===== src/rtl/branch_resolve_queue_pkg.sv =====
// Shared types for the branch resolution queue.
//  br_op_e    : control-flow operation issued to a branch port
//  cf_t       : control-flow class (predicted and resolved)
//  br_entry_t : one resolution record held in the queue and shown at the head
// The entry struct is sized by BR_VLEN / BR_TID_BITS; instantiate the top with
// matching VLEN / TRANS_ID_BITS.
package branch_resolve_queue_pkg;

   localparam int unsigned BR_VLEN     = 64;
   localparam int unsigned BR_TID_BITS = 3;

   typedef enum logic [2:0] {
      BR_BEQ, BR_BNE, BR_BLT, BR_BGE, BR_BLTU, BR_BGEU, BR_JAL, BR_JALR
   } br_op_e;

   typedef enum logic [2:0] {
      NoCF, Branch, Jump, JumpR, Return
   } cf_t;

   typedef struct packed {
      logic [BR_VLEN-1:0]     pc;
      logic [BR_VLEN-1:0]     target;
      logic                   is_taken;
      logic                   is_mispredict;
      logic                   exc;
      cf_t                    cf_type;
      logic [BR_TID_BITS-1:0] trans_id;
   } br_entry_t;

   // Conditional branches are everything except the two jumps.
   function automatic logic is_bxx(input br_op_e op);
      return !(op == BR_JAL || op == BR_JALR);
   endfunction

endpackage


===== src/rtl/branch_resolve_queue_br_target_calc.sv =====
// Per-port resolution logic (purely combinational).
//  i_op/i_pc/i_imm/i_opa  : operation, pc, immediate, rs1
//  i_comp                 : branch comparison result
//  i_compressed           : 16-bit instruction (link = pc+2)
//  i_pred_cf/i_pred_addr  : frontend prediction
//  o_target               : resolved next pc (jump target when taken, link otherwise)
//  o_link                 : pc+2 / pc+4
//  o_taken/o_mispredict/o_exc/o_cf : resolution flags and class
module br_target_calc
   import branch_resolve_queue_pkg::*;
#(
   parameter int unsigned VLEN = BR_VLEN,
   parameter bit          RVC  = 1'b1
) (
   input  br_op_e            i_op,
   input  logic [VLEN-1:0]   i_pc,
   input  logic [VLEN-1:0]   i_imm,
   input  logic [VLEN-1:0]   i_opa,
   input  logic              i_comp,
   input  logic              i_compressed,
   input  cf_t               i_pred_cf,
   input  logic [VLEN-1:0]   i_pred_addr,
   output logic [VLEN-1:0]   o_target,
   output logic [VLEN-1:0]   o_link,
   output logic              o_taken,
   output logic              o_mispredict,
   output logic              o_exc,
   output cf_t               o_cf
);

   logic [VLEN-1:0] w_jt;
   logic            w_mis_raw;

   always_comb begin
      o_link   = i_pc + (i_compressed ? VLEN'(2) : VLEN'(4));
      w_jt     = (i_op == BR_JALR) ? ((i_opa + i_imm) & ~VLEN'(1)) : (i_pc + i_imm);
      o_taken  = is_bxx(i_op) ? i_comp : 1'b1;
      o_cf     = is_bxx(i_op) ? Branch : ((i_op == BR_JAL) ? Jump : JumpR);
      o_target = o_taken ? w_jt : o_link;
      o_exc    = !RVC && o_taken && w_jt[1];
      case (o_cf)
         Branch:  w_mis_raw = (o_taken != (i_pred_cf == Branch)) ||
                              (o_taken && (i_pred_addr != w_jt));
         Jump:    w_mis_raw = (i_pred_cf == NoCF);
         default: w_mis_raw = (i_pred_cf == NoCF) || (i_pred_addr != w_jt);
      endcase
      // A faulting target is reported as an exception, never as a redirect.
      o_mispredict = w_mis_raw && !o_exc;
   end

endmodule


===== src/rtl/branch_resolve_queue.sv =====
// Multi-port branch resolution unit with an in-order drain queue.
//  clk_i/rst_i/flush_i        : clock, sync active-high reset, pipeline flush
//  valid_i..pred_addr_i       : NR_PORTS branch inputs, port 0 oldest
//  ready_o                    : queue can take NR_PORTS entries this cycle
//  link_o                     : per-port pc+2/pc+4 (combinational)
//  res_valid_o/res_ready_i    : head handshake, res_o is the head entry
//  exc_valid_o/exc_tval_o     : head carries a misaligned-target exception
//  mispredict_cnt_o           : saturating count of drained mispredicts
module branch_resolve_queue
   import branch_resolve_queue_pkg::*;
#(
   parameter int unsigned VLEN          = BR_VLEN,
   parameter int unsigned NR_PORTS      = 2,
   parameter int unsigned DEPTH         = 4,
   parameter int unsigned TRANS_ID_BITS = BR_TID_BITS,
   parameter bit          RVC           = 1'b1,
   parameter int unsigned CNT_W         = 32
) (
   input  logic                                   clk_i,
   input  logic                                   rst_i,
   input  logic                                   flush_i,
   input  logic [NR_PORTS-1:0]                    valid_i,
   input  br_op_e                                 op_i [NR_PORTS],
   input  logic [NR_PORTS-1:0][VLEN-1:0]          pc_i,
   input  logic [NR_PORTS-1:0][VLEN-1:0]          imm_i,
   input  logic [NR_PORTS-1:0][VLEN-1:0]          operand_a_i,
   input  logic [NR_PORTS-1:0]                    comp_res_i,
   input  logic [NR_PORTS-1:0]                    is_compressed_i,
   input  logic [NR_PORTS-1:0][TRANS_ID_BITS-1:0] trans_id_i,
   input  cf_t                                    pred_cf_i [NR_PORTS],
   input  logic [NR_PORTS-1:0][VLEN-1:0]          pred_addr_i,
   output logic                                   ready_o,
   output logic [NR_PORTS-1:0][VLEN-1:0]          link_o,
   output logic                                   res_valid_o,
   input  logic                                   res_ready_i,
   output br_entry_t                              res_o,
   output logic                                   exc_valid_o,
   output logic [VLEN-1:0]                        exc_tval_o,
   output logic [CNT_W-1:0]                       mispredict_cnt_o
);

   localparam int unsigned PW = (DEPTH > 1) ? $clog2(DEPTH) : 1;
   localparam int unsigned CW = $clog2(DEPTH + 1);

   br_entry_t          r_q [DEPTH];
   logic [PW-1:0]      r_rd, r_wr;
   logic [CW-1:0]      r_cnt;
   logic               r_ready;
   logic [CNT_W-1:0]   r_mis_cnt;

   br_entry_t          w_ent [NR_PORTS];
   br_entry_t          w_head;
   logic [PW-1:0]      w_slot [NR_PORTS];
   logic [NR_PORTS-1:0] w_push;
   logic [CW-1:0]      w_npush, w_cnt_nxt;
   logic               w_valid, w_pop, w_squash, w_clear;

   for (genvar p = 0; p < NR_PORTS; p++) begin : g_port
      logic [VLEN-1:0] w_target;
      logic            w_taken, w_mis, w_exc;
      cf_t             w_cf;

      br_target_calc #(.VLEN(VLEN), .RVC(RVC)) u_calc (
         .i_op         (op_i[p]),
         .i_pc         (pc_i[p]),
         .i_imm        (imm_i[p]),
         .i_opa        (operand_a_i[p]),
         .i_comp       (comp_res_i[p]),
         .i_compressed (is_compressed_i[p]),
         .i_pred_cf    (pred_cf_i[p]),
         .i_pred_addr  (pred_addr_i[p]),
         .o_target     (w_target),
         .o_link       (link_o[p]),
         .o_taken      (w_taken),
         .o_mispredict (w_mis),
         .o_exc        (w_exc),
         .o_cf         (w_cf)
      );

      assign w_ent[p] = '{pc: pc_i[p], target: w_target, is_taken: w_taken,
                          is_mispredict: w_mis, exc: w_exc, cf_type: w_cf,
                          trans_id: trans_id_i[p]};
   end

   // Valid ports are packed: each takes the next free slot after all older valid ports.
   always_comb begin
      w_push  = valid_i & {NR_PORTS{r_ready}};
      w_npush = '0;
      for (int p = 0; p < NR_PORTS; p++) begin
         w_slot[p] = PW'((int'(r_wr) + int'(w_npush)) % DEPTH);
         if (w_push[p]) w_npush = w_npush + CW'(1);
      end
   end

   assign w_head    = r_q[r_rd];
   assign w_valid   = (r_cnt != '0);
   assign w_pop     = w_valid && res_ready_i;
   assign w_squash  = w_pop && (w_head.is_mispredict || w_head.exc);
   assign w_clear   = flush_i || w_squash;
   assign w_cnt_nxt = r_cnt + w_npush - CW'(w_pop);

   always_ff @(posedge clk_i) begin
      if (rst_i) begin
         r_rd      <= '0;
         r_wr      <= '0;
         r_cnt     <= '0;
         r_ready   <= 1'b1;
         r_mis_cnt <= '0;
      end else begin
         // A flushed pop never reaches the frontend, so it is not counted.
         if (!flush_i && w_pop && w_head.is_mispredict && (r_mis_cnt != '1))
            r_mis_cnt <= r_mis_cnt + CNT_W'(1);
         if (w_clear) begin
            // Pushes this cycle are dropped, so the write pointer stays put.
            r_rd    <= r_wr;
            r_cnt   <= '0;
            r_ready <= 1'b1;
         end else begin
            r_cnt   <= w_cnt_nxt;
            r_wr    <= PW'((int'(r_wr) + int'(w_npush)) % DEPTH);
            if (w_pop) r_rd <= PW'((int'(r_rd) + 1) % DEPTH);
            r_ready <= (int'(DEPTH) - int'(w_cnt_nxt)) >= int'(NR_PORTS);
         end
      end
   end

   // Storage needs no reset: every output view of it is gated by the count.
   always_ff @(posedge clk_i) begin
      if (!rst_i && !w_clear) begin
         for (int p = 0; p < NR_PORTS; p++)
            if (w_push[p]) r_q[w_slot[p]] <= w_ent[p];
      end
   end

   assign ready_o          = r_ready;
   assign res_valid_o      = w_valid;
   assign res_o            = w_valid ? w_head : '0;
   assign exc_valid_o      = w_valid && w_head.exc;
   assign exc_tval_o       = exc_valid_o ? w_head.target : '0;
   assign mispredict_cnt_o = r_mis_cnt;

endmodule

===== config.mk =====
export PLATFORM = asap7
export DESIGN_NAME = branch_resolve_queue
export DESIGN_NICKNAME = d
export VERILOG_FILES = /design/src/rtl/branch_resolve_queue_pkg.sv /design/src/rtl/branch_resolve_queue_br_target_calc.sv /design/src/rtl/branch_resolve_queue.sv
export SDC_FILE = /design/constraint.sdc
export NUM_CORES = 2
export LEC_CHECK = 0
export CORE_MARGIN = 1.5
export CORE_UTILIZATION = 44
export CORNER = WC
export CTS_CLUSTER_DIAMETER = 10
export DETAILED_ROUTE_END_ITERATION = 8
export DONT_BUFFER_PORTS = 1
export GPL_TIMING_DRIVEN = 0
export PLACE_DENSITY = 0.67
export RECOVER_POWER = 100
export SYNTH_ARGS = -nofsm -noshare
export SYNTH_HDL_FRONTEND = slang
export SYNTH_SLANG_ARGS = --single-unit

===== constraint.sdc =====
# times in ps, capacitances in fF
create_clock -name clk_i -period 1920 [get_ports clk_i]
set_input_delay 192 -clock clk_i [delete_from_list [all_inputs] [get_ports clk_i]]
set_output_delay 192 -clock clk_i [all_outputs]
set_load 0.5 [all_outputs]

==> flow_results.xml <==
<?xml version="1.0" encoding="UTF-8"?>
<metrics>
  <group name="synthesis">
    <metric name="synthCells" unit="">7996</metric>
    <metric name="yosys_register_bits" unit="">582</metric>
    <metric name="synth_seq_area_share" unit="%">18.2</metric>
    <metric name="synthSimpleGateAreaFrac" unit="%">26.2</metric>
    <metric name="synthAdderAreaFrac" unit="%">3.20</metric>
    <metric name="synth.cell_area" unit="sq um">934</metric>
    <metric name="main_combinational_cell_family_by_area_after_synthesis" unit="">compound AO/OA/AOI/OAI gates</metric>
    <metric name="syn-mean-instance-area" unit="sq um">0.117</metric>
    <metric name="synth_warnings" unit="">1</metric>
    <metric name="yosysUniqueCellTypes" unit="">46</metric>
    <metric name="synth_compound_area_share" unit="%">31.0</metric>
    <metric name="synthXorXnorAreaFrac" unit="%">13.3</metric>
  </group>
  <group name="timing">
    <metric name="grt_setup_unrepaired" unit="">false</metric>
    <metric name="min_period_over_period" unit="%">65.6</metric>
    <metric name="holdWs" unit="ps">78.0</metric>
    <metric name="timing_max_transition_violations_final" unit="">0</metric>
    <metric name="max_slew_margin" unit="%">29.1</metric>
    <metric name="timing.fmax" unit="MHz">794</metric>
    <metric name="setup_viol" unit="">0</metric>
    <metric name="min_period" unit="ps">1259</metric>
    <metric name="worstMarginPinSlew" unit="ps">227</metric>
    <metric name="tns" unit="ps">0</metric>
    <metric name="finalHoldViolations" unit="">0</metric>
    <metric name="final.setup_skew" unit="ps">13.2</metric>
  </group>
  <group name="clocking">
    <metric name="clk_transition_reported_paths" unit="ps">24</metric>
    <metric name="tritoncts_clock_tree" unit="">built</metric>
    <metric name="cts.htree.levels" unit="">1</metric>
    <metric name="cts-buffers-inserted" unit="">29</metric>
    <metric name="cts.sink_count" unit="">582</metric>
    <metric name="post_cts_setup_buffer_count" unit="">0</metric>
    <metric name="ctsHoldBuffers" unit="">0</metric>
    <metric name="cts-resized-gates" unit="">0</metric>
    <metric name="clk_latency" unit="ps">128</metric>
    <metric name="number_of_buffers_on_the_longest_clock_path" unit="">3</metric>
    <metric name="root_buffer" unit="">BUFx16f</metric>
  </group>
  <group name="placement">
    <metric name="port_buffers" unit="">0</metric>
    <metric name="numPlacedInstances" unit="">8488</metric>
    <metric name="hpwl" unit="um">32300</metric>
    <metric name="gp_congestion" unit="">0.712</metric>
  </group>
  <group name="cells_and_area">
    <metric name="final_net_count" unit="">8638</metric>
    <metric name="synthToLayoutAreaGrowth" unit="%">3.18</metric>
    <metric name="sequential_cell_area" unit="sq um">170</metric>
    <metric name="drive_above_1_share" unit="%">41.8</metric>
    <metric name="multi_input_comb_area" unit="sq um">688</metric>
    <metric name="fillcell_total" unit="">11000</metric>
    <metric name="diodes" unit="">0</metric>
    <metric name="layoutNonFillerInstCount" unit="">8537</metric>
  </group>
  <group name="hold_path">
    <metric name="hold_path.class" unit="">flip-flop to flip-flop</metric>
  </group>
  <group name="critical_path">
    <metric name="critPathMaxFanout" unit="">10</metric>
    <metric name="cp_required" unit="ps">1728</metric>
    <metric name="crit_path_end_kind" unit="">output port</metric>
    <metric name="critPathArrivalTime" unit="ps">1067</metric>
    <metric name="worst_setup_path_start_kind" unit="">input port</metric>
    <metric name="criticalPathCategory" unit="">input port to output port</metric>
  </group>
  <group name="die">
    <metric name="num_rows" unit="">170</metric>
    <metric name="design.die.area" unit="sq um">2410</metric>
    <metric name="dieHeight" unit="um">49.1</metric>
    <metric name="core" unit="sq um">2110</metric>
    <metric name="initial_utilization" unit="%">44.2</metric>
    <metric name="io_count" unit="">904</metric>
    <metric name="dieWidth" unit="um">49.1</metric>
  </group>
  <group name="drt">
    <metric name="post-route-drc-count" unit="">0</metric>
    <metric name="routed_wl" unit="um">38600</metric>
    <metric name="dr.first_iter.drc_count" unit="">2629</metric>
    <metric name="dr_pass1_iterations" unit="">5</metric>
    <metric name="viasPerCell" unit="">10.1</metric>
    <metric name="detailroute.via_count" unit="">86100</metric>
    <metric name="ant_nets" unit="">0</metric>
    <metric name="wl_per_cell" unit="um">4.52</metric>
  </group>
  <group name="power">
    <metric name="comb_power_share" unit="%">51.0</metric>
    <metric name="power_switching" unit="mW">0.596</metric>
    <metric name="power.share.clock" unit="%">13.4</metric>
    <metric name="power_per_cell_area" unit="nW/um^2">1770</metric>
    <metric name="seq_power_share" unit="%">35.6</metric>
    <metric name="switching_share" unit="%">34.8</metric>
    <metric name="worst_ir_drop_vdd" unit="uV">1190</metric>
    <metric name="leakagePower" unit="nW">11000</metric>
    <metric name="cellInternalPower" unit="mW">1.10</metric>
  </group>
  <group name="global_route">
    <metric name="grt_overflow_total" unit="">0</metric>
    <metric name="first_pass_grt_wire_length" unit="um">50800</metric>
    <metric name="grt_pass1_vias" unit="">70000</metric>
    <metric name="grt_use_total" unit="%">17.9</metric>
    <metric name="largest_net_degree_at_the_start_of_global_routing" unit="">26</metric>
  </group>
  <group name="flow_run">
    <metric name="max_cap_violations" unit="">0</metric>
  </group>
  <group name="status">
    <metric name="status" unit="">finished, final reports clean</metric>
  </group>
</metrics>
==> layout by cell type (no fill, tap or decap), types with 126 or more instances in the layout <==
cell type and n:
DFFHQNx1 582, MAJx2 220, INVx1 515, NOR2x1 344, BUFx2 720, OA21x2 245, XNOR2x2 282, OR2x2 129
AO21x1 842, NAND2x1 455, AO221x1 506, OR3x1 126, OA211x2 411, XOR2x2 480, AND4x1 203, AND3x1 470
AND2x2 779
==> layer usage <==
metal,track usage [%],part of all wire (%),up-vias,wire (um)
M1,-,-,28800,-
M2,36.7,30,46300,11600
M3,32.6,42,9314,16300
M4,11.2,19,1585,7460
M5,8.02,8.0,72,3070
M6,0.0810,0.17,14,66
M7,0.184,0.15,-,56
==> through the flow <==
step	util, %	area [sq um]	setup WS, ps	total power, mW
floorplan	-	937	791	1.32
global placement	45.0	949	642	1.46
detailed placement	45.0	949	636	1.47
CTS	45.6	964	681	1.69
global route	45.6	964	651	1.75
finish	45.6	964	661	1.71
==> critical path: stages <==
cell and delay, ps:
BUFx2 53, OA211x2 63, AND3x1 61, AND5x1 82
AND3x1 59, AND3x1 70, AND5x1 120, AND2x2 67
AND3x1 70, AND2x2 51, AND4x1 61, AND3x1 45
XNOR2x2 64
==> power groups by stage <==
stage | sequential, mW | clock (mW) | combinational [mW]
global placement | 0.618 | 0 | 0.845
finish | 0.609 | 0.229 | 0.872
detailed placement | 0.619 | 0 | 0.852
global route | 0.615 | 0.234 | 0.898
floorplan | 0.612 | 0 | 0.711
CTS | 0.609 | 0.226 | 0.857
==> final timing paths <==
kind,from,slack [ps],depth (start not counted),endpoint
max reg2reg,flip-flop,699,16,r_q[1][127]
min,r_q[3][4],78,1,r_q[3][4]
min reg2reg,r_q[3][4],78,1,r_q[3][4]
max,pc_i[66],661,13,link_o[120]
==> logic make-up (layout without fill, tap and decap cells) <==
logic type	count (synthesis)	after routing
DFF	582	582
AOI/OAI and AO/OA	2475	2475
buffers and inverters	1246	1295
and+or+nand+nor	2696	2696
xor gates and xnor gates	771	771
adders and majority gates	225	225
other	1	67
==> Yosys cell counts (all sizes together) <==
| library cell | number | area share (%) |
|---|---|---|
| AND2 | 779 | 7.3 |
| AND3 | 470 | 4.4 |
| AND4 | 203 | 2.2 |
| AND5 | 48 | 0.62 |
| AO21 | 843 | 7.9 |
| AO211 | 20 | 0.50 |
| AO22 | 96 | 1.3 |
| AO221 | 506 | 7.9 |
| AO222 | 4 | 0.075 |
| AO31 | 20 | 0.50 |
| AO32 | 23 | 0.29 |
| AOI21 | 76 | 0.95 |
| AOI211 | 36 | 0.67 |
| AOI22 | 7 | 0.11 |
| AOI221 | 19 | 0.42 |
| BUF | 731 | 5.7 |
| DFFHQN | 582 | 18 |
| FA | 5 | 0.11 |
| INV | 515 | 2.4 |
| MAJ | 220 | 3.1 |
| NAND2 | 455 | 4.3 |
| NAND3 | 17 | 0.29 |
| NOR2 | 344 | 3.2 |
| NOR3 | 22 | 0.38 |
| OA21 | 245 | 2.7 |
| OA211 | 411 | 5.1 |
| OA22 | 9 | 0.14 |
| OA221 | 2 | 0.050 |
| OA31 | 9 | 0.21 |
| OA33 | 2 | 0.031 |
| OAI21 | 68 | 0.85 |
| OAI22 | 79 | 1.2 |
| OR2 | 129 | 1.2 |
| OR3 | 127 | 1.2 |
| OR4 | 80 | 0.87 |
| OR5 | 22 | 0.27 |
| TIELO | 1 | 0.0047 |
| XNOR2 | 291 | 5.0 |
| XOR2 | 480 | 8.2 |
==> cell type report <==
class                   instances  share of cell area, %
multi-input cells            6167                   71.4
tie cells                      67                  0.304
flip-flops and latches        582                   17.6
well taps                     426                   1.29
plain buffers                 731                   5.56
clock buffers                  42                   1.44
inverters                     515                   2.34
clock inverters                 7                 0.0696
==> registers in the layout, indices dropped and copies added (netlist names), named ones only <==
signal and flops:
mispredict_cnt_o 32, r_cnt 3, r_rd 2, ready_o 1, r_wr 2, r_q 540
Note: power is estimated with default switching activity, not from simulation.
